### src/rtl/addsub_arbiter.sv
// Round-robin front end for one shared combinational 32-bit adder/subtractor.
// Each operation is granted in IDLE, executed in EXEC and returned in RESP.
module addsub_arbiter #(
   parameter int NREQ = 4,
   parameter int IDW  = 2
) (
   input  logic                 clk,
   input  logic                 rst_n,
   input  logic [NREQ-1:0]      req_valid,
   output logic [NREQ-1:0]      req_ready,
   input  logic [32*NREQ-1:0]   req_a,
   input  logic [32*NREQ-1:0]   req_b,
   input  logic [NREQ-1:0]      req_d,
   input  logic [NREQ-1:0]      req_cin,
   input  logic [NREQ-1:0]      req_si,
   output logic [31:0]          as_a,
   output logic [31:0]          as_b,
   output logic                 as_d,
   output logic                 as_cin,
   output logic                 as_si,
   input  logic [31:0]          as_s,
   input  logic                 as_cout,
   input  logic                 as_v,
   input  logic                 as_so,
   output logic                 rsp_valid,
   input  logic                 rsp_ready,
   output logic [IDW-1:0]       rsp_id,
   output logic [31:0]          rsp_s,
   output logic                 rsp_cout,
   output logic                 rsp_v,
   output logic                 rsp_so
);

   typedef enum logic [1:0] {IDLE, EXEC, RESP} state_e;

   state_e         state_q;
   logic [IDW-1:0] ptr_q, ptr_d;
   logic [IDW-1:0] id_q;
   logic [IDW-1:0] gnt_idx;
   logic           gnt_found;
   int             scan_j;

   logic [31:0]    sel_a, sel_b;
   logic           sel_d, sel_cin, sel_si;

   logic [31:0]    as_a_q, as_b_q;
   logic           as_d_q, as_cin_q, as_si_q;
   logic           rsp_valid_q;
   logic [IDW-1:0] rsp_id_q;
   logic [31:0]    rsp_s_q;
   logic           rsp_cout_q, rsp_v_q, rsp_so_q;

   // Scan from the pointer upward, wrapping at NREQ so that non-power-of-two
   // requester counts never produce an out-of-range index.
   always_comb begin
      gnt_found = 1'b0;
      gnt_idx   = '0;
      scan_j    = 0;
      if (state_q == IDLE) begin
         for (int k = 0; k < NREQ; k++) begin
            scan_j = (int'(ptr_q) + k) % NREQ;
            if (!gnt_found && req_valid[scan_j]) begin
               gnt_found = 1'b1;
               gnt_idx   = IDW'(scan_j);
            end
         end
      end
   end

   always_comb begin
      req_ready = '0;
      sel_a     = '0;
      sel_b     = '0;
      sel_d     = 1'b0;
      sel_cin   = 1'b0;
      sel_si    = 1'b0;
      for (int k = 0; k < NREQ; k++) begin
         req_ready[k] = gnt_found && (gnt_idx == IDW'(k));
         if (gnt_idx == IDW'(k)) begin
            sel_a   = req_a[32*k +: 32];
            sel_b   = req_b[32*k +: 32];
            sel_d   = req_d[k];
            sel_cin = req_cin[k];
            sel_si  = req_si[k];
         end
      end
      ptr_d = (gnt_idx == IDW'(NREQ-1)) ? '0 : gnt_idx + IDW'(1);
   end

   always_ff @(posedge clk or negedge rst_n) begin
      if (!rst_n) begin
         state_q     <= IDLE;
         ptr_q       <= '0;
         id_q        <= '0;
         as_a_q      <= '0;
         as_b_q      <= '0;
         as_d_q      <= 1'b0;
         as_cin_q    <= 1'b0;
         as_si_q     <= 1'b0;
         rsp_valid_q <= 1'b0;
         rsp_id_q    <= '0;
         rsp_s_q     <= '0;
         rsp_cout_q  <= 1'b0;
         rsp_v_q     <= 1'b0;
         rsp_so_q    <= 1'b0;
      end else begin
         case (state_q)
            IDLE: begin
               if (gnt_found) begin
                  as_a_q   <= sel_a;
                  as_b_q   <= sel_b;
                  as_d_q   <= sel_d;
                  as_cin_q <= sel_cin;
                  as_si_q  <= sel_si;
                  id_q     <= gnt_idx;
                  ptr_q    <= ptr_d;
                  state_q  <= EXEC;
               end
            end
            EXEC: begin
               rsp_s_q     <= as_s;
               rsp_cout_q  <= as_cout;
               rsp_v_q     <= as_v;
               rsp_so_q    <= as_so;
               rsp_id_q    <= id_q;
               rsp_valid_q <= 1'b1;
               state_q     <= RESP;
            end
            RESP: begin
               // Operand registers are deliberately left holding their last values.
               if (rsp_ready) begin
                  rsp_valid_q <= 1'b0;
                  state_q     <= IDLE;
               end
            end
            default: state_q <= IDLE;
         endcase
      end
   end

   assign as_a      = as_a_q;
   assign as_b      = as_b_q;
   assign as_d      = as_d_q;
   assign as_cin    = as_cin_q;
   assign as_si     = as_si_q;
   assign rsp_valid = rsp_valid_q;
   assign rsp_id    = rsp_id_q;
   assign rsp_s     = rsp_s_q;
   assign rsp_cout  = rsp_cout_q;
   assign rsp_v     = rsp_v_q;
   assign rsp_so    = rsp_so_q;

endmodule
### config.mk
export PLATFORM = asap7
export DESIGN_NAME = addsub_arbiter
export DESIGN_NICKNAME = d
export VERILOG_FILES = /design/src/rtl/addsub_arbiter.sv
export SDC_FILE = /design/constraint.sdc
export NUM_CORES = 1
export LEC_CHECK = 0
export BUFFER_PORTS_ARGS = -buffer_cell BUFx2_ASAP7_75t_R
export CAP_MARGIN = 40
export CORE_MARGIN = 1
export CORE_UTILIZATION = 48
export CORNER = WC
export DETAILED_ROUTE_END_ITERATION = 6
export HOLD_SLACK_MARGIN = 12.0
export PLACE_DENSITY = 0.95
export SETUP_SLACK_MARGIN = 40.0
export SYNTH_ARGS = -nofsm -noshare
export SYNTH_HDL_FRONTEND = slang
export SYNTH_SLANG_ARGS = --single-unit
### constraint.sdc
# times in ps, capacitances in fF
create_clock -name clk -period 570 [get_ports clk]
set_clock_uncertainty 20 [all_clocks]
set_input_delay 114 -clock clk [delete_from_list [all_inputs] [get_ports clk]]
set_output_delay 114 -clock clk [all_outputs]
set_load 3 [all_outputs]
# After elaboration in Yosys (flattened, before gate mapping)
# Cells that the tools add are included.
# word_totals
reg_bits,111
in_bits,310
output_inout_bits,109
elab_cells,101
# op_classes
n_addsub,4
magnitude_cmp,4
n_eq_ne,7
n_mux,50
bitwise_logic,3
reduce_logical,19
# ops
op,n
$mux 32,8
$mux 1,28
$mux 2,8
$lt 3x4->1 const B,3
$bmux 1 s2,4
$logic_and 1x1->1,7
$eq 2x2->1 const B,3
$pmux 2 s3,1
$reduce_and 2->1,3
$reduce_or 2->1,3
$add 2x1->2 const B,2
$add 2x2->2 const B,2
$eq 2x1->1 const B,2
$logic_not 2->1,2
$ne 2x2->1 const B,2
$and 1x1->1 const A,3
$logic_not 1->1,3
$lt 2x3->1 const B,1
$pmux 1 s2,1
$reduce_bool 2->1,1

# Depth between registers and ports, before layout
# Gate-level depths: netlist (run 1).
# logic_depth
ltp_word,22
mapped_depth,9
ltp_nobuf,7

# Least setup slack after synthesis (run 1)
# No wires, ideal clock.
# synth_path
kind,input-to-output
from,input port req_valid[3]
to,output port req_ready[3]
arrival_time_ps,381.1
t_required_ps,436.0
setup_slack_ps,54.9
cell_stages,6
path_buffers,1
path_cell_list,OR2x2 OR3x1 NAND2x2 INVx1 BUFx2 AND3x1
# synth_between
elab_chain_cells,18
elab_cells_between_ends,32
classes_between,eq/ne (1); mux (24); reduce/logical (7)
# synth_lines
item,line,rtl
start: declaration,9,"input logic [NREQ-1:0] req_valid,"
$bmux 1 s2,62,if (!gnt_found && req_valid[scan_j]) begin
$mux 1 (not written as such),62,
$mux 1,62,
$mux 1,59,if (state_q == IDLE) begin
$logic_not 1->1,62,
$logic_and 1x1->1,62,
$mux 1,62,
$mux 1,59,
[... 2 more ...],--,
$mux 1,62,
$mux 1,59,
$logic_not 1->1,62,
$logic_and 1x1->1,62,
$mux 2,62,
$mux 2,59,
$eq 2x2->1,78,req_ready[k] = gnt_found && (gnt_idx == IDW'(k));
$logic_and 1x1->1 (*),78,
end: declaration,10,"output logic [NREQ-1:0] req_ready,"
# Mark *: on every way between the ends. The rest lies on a longest branch, timed or not. The select of a mux whose other input is x is not followed.

# Worst setup path after layout (run 1)
# layout_path
from,register ptr_q[0]
to,output port req_ready[1]
# layout_between
elab_chain_cells,18
elab_cells_between_ends,35
classes_between,add/sub (3); eq/ne (1); mux (24); reduce/logical (7)
# layout_lines
item,line,rtl
start: declaration,37,"logic [IDW-1:0] ptr_q, ptr_d;"
start signal: assignment,116,ptr_q <= ptr_d;
branches (longest 17 deep; another with $add 2x1->2),--,
$logic_and 1x1->1 (*),78,
# Every way passes the cells marked *. The select of a mux whose other input is x is not followed.

==> results of run 1 <==
==> power breakdown <==
group / internal (uW) / switching [uW]
logic: 444 / 510
registers: 327 / 29.7
clock network: 35.0 / 78.3
total: 806 / 618
==> worst max-delay path, delay by kind of cell (launching register included) <==
kind	cells	cell delay, ps
AOI/OAI and AO/OA	2	90
and+or+nand+nor	2	81
buffers and inverters	1	31
DFF	1	131
==> cell usage after synthesis <==
library cell	n
OR3x1	70
BUFx4f	1
AO32x1	21
INVx2	1
TIEHIx1	1
AND2x2	2
OAI21x1	3
AND3x1	39
AND4x1	135
OR2x2	1
NAND2x2	1
BUFx3	3
AOI22x1	1
OA22x2	67
AO21x1	40
AO22x1	47
BUFx12f	1
DFFASRHQNx1	111
OA211x2	2
OA21x2	5
NAND2x1	4
AOI221x1	1
AOI21x1	1
INVx1	112
BUFx2	73
BUFx6f	10
==> worst paths after layout <==
check	cells past startpoint	to	start
setup / recovery	5	req_ready[1]	ptr_q[0]$_DFFE_PN0P_
hold reg to reg	1	rsp_valid$_DFFE_PN0P_	rsp_valid$_DFFE_PN0P_
setup reg to reg	11	as_b[17]$_DFFE_PN0P_	ptr_q[0]$_DFFE_PN0P_
min in group asynchronous	2	as_b[29]$_DFFE_PN0P_	rst_n
max in group asynchronous	3	rsp_s[13]$_DFFE_PN0P_	rst_n
hold / removal	3	rsp_s[5]$_DFFE_PN0P_	as_s[5]
==> area by class of cell <==
cell class	count	area [um^2]
Inverter	113	5.00
Tap cell	106	3.09
Multi-Input combinational cell	440	47.7
Clock buffer	9	0.919
Tie cell	111	4.86
Fill cell	900	62.8
Sequential cell	111	42.1
Timing Repair Buffer	476	39.0
Clock inverter	7	2.42
==> per-layer routing <==
metal | share of wire | up-vias | global-route usage
M7 | 0 | - | 0
M6 | 0 | 0 | 0
M5 | 0.085 | 2 | 0.0712
M4 | 0.20 | 293 | 0.0674
M3 | 0.44 | 1341 | 0.258
M2 | 0.28 | 5261 | 0.303
M1 | - | 3695 | -
==> repair_timing <==
item / 4_1_cts / 5_1_grt
hold endpoints to repair: 11 / 0
cloned: 0 / 9
hold buffers: 2 / 0
resized for setup: 18 / 54
setup endpoints to repair: 4 / 59
pin swaps: 5 / 2
setup buffers: 7 / 5
==> state kept, by name, summed over array words and instances, names as in the netlist <==
name,flops
as_b,32
rsp_valid,1
id_q,2
rsp_so,1
state_q,2
rsp_cout,1
as_d,1
rsp_s,32
as_si,1
rsp_v,1
as_cin,1
as_a,32
rsp_id,2
ptr_q,2
==> cell usage in the layout (no fill, tap or decap), drive strengths merged <==
cell type	n
BUF	485
OA211	2
AND3	39
OA22	67
AND4	135
DFFASRHQN	111
AND2	2
AOI21	1
CKINVDC	7
AOI221	1
AO22	47
AO21	40
INV	113
NAND2	5
AOI22	1
OR2	1
TIEHI	111
AO32	21
OR3	70
OAI21	3
OA21	5
==> logic make-up (layout without fill, tap and decap cells) <==
family,after synthesis,count (layout)
AND/OR/NAND/NOR,252,252
AO/OA/AOI/OAI,188,188
buffers and inverters,201,605
other,1,111
flip-flops,111,111
==> per-stage QoR <==
stage / setup TNS [ps] / hold WS [ps]
detailed placement: 0 / 67.6
CTS: -2.86 / 22.6
floorplan: 0 / 60.9
global placement: 0 / 64.2
finish: -0.250 / 25.7
global route: -65.8 / 17.6
==> flow_metrics.py, run 1 <==
metrics = {
    "status": {
        "status": "finished with violations",
        "violations": "setup timing",
    },
    "finish": {
        "layout.cells.non_filler": 1373,
        "stdcell_area_um2": 145,
        "layout-drive-gt1-share": 0.454,
        "n_antenna_cell": 0,
        "fin_util": 0.698,
        "area_growth_pct": 42.2,
        "nets": 1572,
    },
    "global_routing": {
        "grt_overflow": 0,
        "grt_max_degree": 72,
        "grt_pass1_vias": 9504,
        "grtUsageTotal": 0.141,
        "grt_pass1_wl_um": 4990,
    },
    "synthesis": {
        "synth.top_cell.area_share": 0.412,
        "synth-seq-cells": 111,
        "synth_cell_types": 26,
        "synth_area_leader_cell": "DFFASRHQNx1",
        "synth_comb_area_leader": "simple AND/OR/NAND/NOR gates",
        "synth_cells": 753,
        "synth_area_leaders": "DFFASRHQNx1 (41%), AND4x1 (14%), OA22x2 (9.6%)",
        "synthAdderAreaFrac": 0,
        "syn_area_per_cell_um2": 0.135,
        "yosysSeqAreaShare": 0.412,
        "ys_warn_count": 1,
        "synth-xor-area-share": 0,
        "netlist_area_um2": 102,
        "synth_compound_area_frac": 0.230,
        "yosys.area_share.simple": 0.236,
    },
    "setup_path": {
        "critical_path.slowest_cell": "DFFASRHQNx1",
        "critPathMaxFanout": 5,
        "critPathMaxStageDelay_ps": 131,
        "crit_chain": "NAND2x1, OA211x2, OA21x2, AND3x2, BUFx6f",
        "crit_type": "reg2out",
        "required_ps": 436,
        "setup.worst_path.end_class": "primary output",
        "arrival_ps": 436,
        "startpoint_type": "register",
        "reg2reg_slack_ps": 16,
    },
    "place": {
        "dpl.cell_count": 1334,
        "gp_congestion": 0.603,
        "postPlaceCellArea_um2": 136,
        "dp_slack_ps": 35.6,
        "dp_hpwl_um": 2550,
        "io_buffer_count": 418,
    },
    "cts": {
        "cts-root-buf": "BUFx4",
        "htreeDepth": 3,
        "clock-sinks": 111,
        "cts_buffer_depth": 2,
        "clk_pin_slew_ps": 62,
        "cts_tree": "done",
        "numCtsBuffers": 9,
        "clk_latency_ps": 103,
    },
    "timing": {
        "fmax_mhz": 1750,
        "period_share": 1.00,
        "setup_viol": 1,
        "period_needed_ps": 570,
        "hold_violations": 0,
        "finalMaxSlewViolations": 0,
        "max_slew.worst_pin.slew_ps": 228,
        "slew_headroom": 0.286,
        "rsz0062_at_grt": "true",
        "worst_slack_ps": -0.250,
    },
    "drt": {
        "drtPass1Iterations": 4,
        "drcViolationCount": 0,
        "drtIter0Drc": 302,
        "wl_m3_um": 1540,
        "dr_wl_m4_um": 693,
        "wl_m2_um": 968,
        "viasPerCell": 7.71,
        "wl_per_cell_um": 2.55,
        "routed_wirelength_um": 3500,
        "antenna_left": 0,
        "via_count": 10600,
    },
    "floorplanning": {
        "num_rows": 53,
        "die_y_um": 16.6,
        "fp.dieW_um": 16.6,
        "ios": 419,
        "core_area_um2": 208,
        "initial_core_util": 0.491,
        "dieArea_um2": 275,
    },
    "power": {
        "p_total_uw": 1430,
        "ir_drop_v": 0.00354,
        "leakage_uw": 1.39,
        "p_per_area_nw_per_um2": 9830,
    },
    "worst_hold_path": {
        "hold_class": "in2reg",
    },
    "run": {
        "max_cap_viol_count": 0,
    },
}
No activity file was read; power rests on OpenSTA's default activity.
==> run 2: changes to the inputs <==
REMOVE_ABC_BUFFERS = 1   (was not set)
TNS_END_PERCENT = 30   (was not set)
==> flow_metrics.py, run 2 (same netlist as run 1, synthesis figures left out) <==
metrics = {
    "cts": {
        "cts_buffer_depth": 2,
        "clk_latency_ps": 101,
        "cts-root-buf": "BUFx4",
        "cts_tree": "done",
        "clk_pin_slew_ps": 53,
        "clock-sinks": 111,
        "numCtsBuffers": 9,
        "htreeDepth": 3,
    },
    "drt": {
        "antenna_left": 0,
        "wl_m2_um": 952,
        "via_count": 10700,
        "wl_per_cell_um": 2.66,
        "viasPerCell": 7.78,
        "drcViolationCount": 0,
        "drtPass1Iterations": 4,
        "dr_wl_m4_um": 742,
        "routed_wirelength_um": 3650,
        "top_layer_used": "M6",
        "drtIter0Drc": 265,
        "wl_m3_um": 1620,
    },
    "timing": {
        "period_needed_ps": 586,
        "hold_violations": 0,
        "worst_slack_ps": -15.6,
        "slew_headroom": 0.215,
        "finalMaxSlewViolations": 0,
        "fmax_mhz": 1710,
        "rsz0062_at_grt": "true",
        "period_share": 1.03,
        "setup_viol": 20,
        "hold_ws_ps": 22.2,
        "max_slew.worst_pin.slew_ps": 251,
    },
    "power": {
        "leakage_uw": 1.35,
        "p_comb_frac": 0.673,
        "p_seq_frac": 0.254,
        "p_int_uw": 793,
        "ir_drop_v": 0.00527,
        "p_per_area_nw_per_um2": 9870,
        "swShare": 0.433,
        "p_clk_frac": 0.072,
        "p_switching_uw": 608,
    },
    "setup_path": {
        "startpoint": "ptr_q[0]$_DFFE_PN0P_",
        "crit_type": "reg2reg",
        "rr_worst_depth": 11,
        "rr_startpoint": "ptr_q[0]$_DFFE_PN0P_",
        "arrival_ps": 639,
        "reg2reg_slack_ps": -16,
        "required_ps": 624,
        "cp-endpoint": "as_b[0]$_DFFE_PN0P_",
        "setup.worst_path.end_class": "register",
        "critPathMaxFanout": 6,
        "crit-reg2reg-capture": "as_b[0]$_DFFE_PN0P_",
        "startpoint_type": "register",
    },
    "finish": {
        "n_antenna_cell": 0,
        "final_common_cell": "BUFx2",
        "mostFrequentLayoutCells": "BUFx2 (436), AND4x1 (135), DFFASRHQNx1 (111), TIEHIx1 (111), INVx1 (110)",
        "area_growth_pct": 39.3,
        "fin_util": 0.684,
        "nets": 1574,
        "layout-drive-gt1-share": 0.455,
    },
    "floorplanning": {
        "die_y_um": 16.6,
        "num_rows": 53,
        "dieArea_um2": 275,
        "initial_core_util": 0.491,
        "core_area_um2": 208,
        "ios": 419,
        "fp.dieW_um": 16.6,
    },
    "run": {
        "max_cap_viol_count": 0,
    },
    "worst_hold_path": {
        "hold_class": "in2reg",
    },
    "global_routing": {
        "grt_pass1_vias": 9863,
        "grt_max_degree": 72,
        "grtUsageTotal": 0.147,
        "grt_overflow": 0,
        "grt_pass1_wl_um": 5180,
    },
    "place": {
        "gp_congestion": 0.616,
        "dp_slack_ps": 29.4,
        "dp_hpwl_um": 2630,
        "io_buffer_count": 418,
    },
    "status": {
        "violations": "setup timing",
        "status": "finished with violations",
    },
}
## run 2: repair_timing
item | CTS | global route
hold endpoints to repair | 0 | 10
gates cloned | 1 | 8
gates resized for setup | 22 | 47
setup buffers | 10 | 12
pin swaps | 5 | 18
endpoints found under the setup margin | 20 | 71
hold buffers | 0 | 1
## run 2: worst min path at each step
| stage | end | startpoint | slack (ps) | depth (start not counted) |
|---|---|---|---|---|
| after floorplan | rsp_valid$_DFFE_PN0P_ | rsp_valid$_DFFE_PN0P_ | 61 | 1 |
| after global placement | rsp_valid$_DFFE_PN0P_ | rsp_valid$_DFFE_PN0P_ | 65 | 1 |
| after detailed placement | rsp_valid$_DFFE_PN0P_ | rsp_valid$_DFFE_PN0P_ | 67 | 1 |
| after CTS | state_q[1]$_DFFE_PN0P_ | rsp_ready | 18 | 3 |
| after global routing | state_q[1]$_DFFE_PN0P_ | rsp_ready | 13 | 3 |
| final | state_q[1]$_DFFE_PN0P_ | rsp_ready | 22 | 3 |
## run 2: through the flow
step / TNS, ps / instance area [um^2] / cells / total power (uW)
global placement: 0 / 136 / 1327 / 1210
CTS: 0 / 139 / 1354 / 1330
detailed placement: 0 / 136 / 1327 / 1220
global route: -281 / 142 / 1375 / 1440
finish: -149 / 142 / 1375 / 1400
floorplan: -53240 / 99.4 / 775 / 988
## run 2: per-layer routing
| layer | track usage | vias to the layer above |
|---|---|---|
| M2 | 0.289 | 5378 |
| M1 | - | 3699 |
| M4 | 0.0952 | 302 |
| M7 | 0 | - |
| M5 | 0.0795 | 6 |
| M3 | 0.267 | 1312 |
| M6 | 0 | 0 |
## run 2: area by class of cell
| cell class | count | area (um^2) |
|---|---|---|
| tie | 111 | 4.86 |
| inverter | 113 | 5.00 |
| clock buffer | 11 | 1.33 |
| fill | 915 | 65.7 |
| multi-input combinational | 440 | 47.8 |
| timing repair buffer | 478 | 37.5 |
| sequential | 111 | 42.1 |
| clock inverter | 5 | 0.467 |
| tap | 106 | 3.09 |
## run 2: power by group through the flow
stage	Clock [uW]	Sequential, uW	Combinational, uW
finish	101	356	944
global route	106	360	972
CTS	101	357	875
detailed placement	0	363	856
global placement	0	361	847
floorplan	0	365	623
## run 2: critical path: stages, from the launching register on
cell and delay (ps):
DFFASRHQNx1 126, BUFx3 44, AOI221x1 35, OA21x2 57, BUFx2 37, BUFx2 35, OAI21x1 33, BUFx6f 38
BUFx4f 28, BUFx6f 26, AO32x1 40, OA22x2 35
==> run 3: changes to the inputs <==
CORE_UTILIZATION = 50   (was 48)
PLACE_DENSITY = not set   (was 0.95)
PLACE_DENSITY_LB_ADDON = 0.2   (was not set)
REMOVE_ABC_BUFFERS = not set   (was 1)
clock period = 740 ps   (was 570 ps; I/O delays follow)
==> flow_metrics.py, run 3 (same netlist as run 1, synthesis figures left out) <==
metrics = {
    "power": {
        "ir_drop_v": 0.00235,
        "leakage_uw": 1.24,
        "p_total_uw": 1010,
        "p_per_area_nw_per_um2": 7380,
    },
    "finish": {
        "mostFrequentLayoutCells": "BUFx2 (438), AND4x1 (135), DFFASRHQNx1 (111), TIEHIx1 (111), INVx1 (110)",
        "ff_latch_area_um2": 42.1,
        "final_common_cell": "BUFx2",
        "multiInputGateArea_um2": 47.5,
        "fin_util": 0.686,
        "layout.cells.non_filler": 1339,
        "layout-drive-gt1-share": 0.438,
        "n_antenna_cell": 0,
        "area_growth_pct": 34.6,
        "fill_cells": 1112,
        "nets": 1540,
    },
    "setup_path": {
        "critical_path.slowest_cell": "DFFASRHQNx1",
        "crit_type": "reg2out",
        "crit_chain": "AO21x1, NAND2x1, OA21x2, BUFx2, AND3x1, BUFx2",
        "rr_worst_depth": 9,
        "required_ps": 572,
        "reg2reg_slack_ps": 110,
        "worst_path_most_repeated_cell": "BUFx2",
        "critPathMaxFanout": 22,
        "arrival_ps": 509,
        "rr_startpoint": "ptr_q[0]$_DFFE_PN0P_",
        "startpoint_type": "register",
        "crit-reg2reg-capture": "as_b[20]$_DFFE_PN0P_",
        "critPathMaxStageDelay_ps": 110,
        "setup.worst_path.end_class": "primary output",
    },
    "cts": {
        "cts_resized": 0,
        "cts-hold-fix-buffers": 0,
        "clk_pin_slew_ps": 57,
        "numCtsBuffers": 9,
        "cts_buffer_depth": 2,
        "clock-sinks": 111,
        "cts_tree": "done",
        "cts-root-buf": "BUFx4",
        "htreeDepth": 3,
        "clk_latency_ps": 100,
    },
    "timing": {
        "hold_violations": 0,
        "slew_headroom": 0.180,
        "worst_slack_ps": 62.9,
        "period_share": 0.915,
        "setup_viol": 0,
        "fmax_mhz": 1480,
        "finalMaxSlewViolations": 0,
        "setup_tns_ps": 0,
        "rsz0062_at_grt": "false",
        "period_needed_ps": 677,
        "max_slew.worst_pin.slew_ps": 262,
    },
    "place": {
        "dp_slack_ps": 110,
        "dp_hpwl_um": 2430,
        "gp_congestion": 0.591,
        "io_buffer_count": 418,
        "dpl.cell_count": 1321,
    },
    "drt": {
        "wl_per_cell_um": 2.46,
        "viasPerCell": 7.53,
        "dr_wl_m4_um": 633,
        "wl_m2_um": 986,
        "drtPass1Iterations": 4,
        "via_count": 10100,
        "drcViolationCount": 0,
        "wl_m3_um": 1390,
        "antenna_left": 0,
        "drtIter0Drc": 232,
        "routed_wirelength_um": 3290,
    },
    "run": {
        "max_cap_viol_count": 0,
    },
    "floorplanning": {
        "core_area_um2": 200,
        "die_y_um": 16.3,
        "fp.dieW_um": 16.3,
        "initial_core_util": 0.510,
        "num_rows": 52,
        "dieArea_um2": 265,
        "ios": 419,
    },
    "global_routing": {
        "grtUsageTotal": 0.145,
        "grt_pass1_vias": 9318,
        "grt_max_degree": 72,
        "grt_overflow": 0,
        "grt_pass1_wl_um": 4880,
    },
    "worst_hold_path": {
        "hold_class": "in2async",
    },
    "status": {
        "status": "completed",
    },
}
[run 3: cell types whose count changed in the layout (fill, tap and decap cells not counted), moves of 2 or more]
cell	delta
BUFx12f	-4
AND3x1	+2
INVx8	+3
AND3x4	-2
BUFx3	-13
CKINVDCx5p33	+2
BUFx2	+2
BUFx10	-3
BUFx6f	-16
[run 3: timing repair]
| item | 4_1_cts | 5_1_grt |
|---|---|---|
| setup buffers | 2 | 0 |
| endpoints found under the setup margin | 1 | 0 |
| hold endpoints to repair | 0 | 0 |
[run 3: area by class of cell]
type | instances | share of cell area
clock inverter | 7 | 0.00923
timing repair buffer | 444 | 0.238
sequential | 111 | 0.306
clock buffer | 9 | 0.00669
inverter | 113 | 0.0364
tap | 104 | 0.0221
multi-input combinational | 440 | 0.346
tie | 111 | 0.0353
[run 3: worst max path at each step]
| stage | startpoint | endpoint | slack, ps | cells past startpoint |
|---|---|---|---|---|
| 2_1_floorplan | req_valid[3] | req_ready[3] | 157 | 6 |
| 3_3_place_gp | req_valid[0] | req_ready[3] | 114 | 7 |
| 3_5_place_dp | req_valid[0] | req_ready[3] | 110 | 7 |
| 4_1_cts | ptr_q[0]$_DFFE_PN0P_ | req_ready[3] | 65 | 6 |
| 5_1_grt | ptr_q[0]$_DFFE_PN0P_ | req_ready[3] | 46 | 6 |
| 6_report | ptr_q[0]$_DFFE_PN0P_ | req_ready[3] | 63 | 6 |
[run 3: layer usage]
metal  track usage  part of all wire
M3           0.257              0.42
M4          0.0821              0.19
M2           0.312              0.30
M5          0.0721             0.085
M6               0                 0
M7               0                 0
[run 3: where the power goes]
group | internal, uW | switching [uW]
Clock | 23.8 | 54.3
Sequential | 252 | 21.0
Combinational | 287 | 374
Total | 563 | 449
[run 3: critical path: cells and delay by family, from the launching register on]
kind                   cells  cell delay [ps]
buffers and inverters      2              117
flip-flops                 1              110
AO/OA/AOI/OAI              2               97
AND/OR/NAND/NOR            2               83
[run 3: stage by stage]
stage | hold slack [ps] | instance area (um^2)
detailed placement | 64.9 | 135
global route | 35.5 | 137
finish | 39.5 | 137
global placement | 65.1 | 135
CTS | 45.5 | 137
floorplan | 60.9 | 107
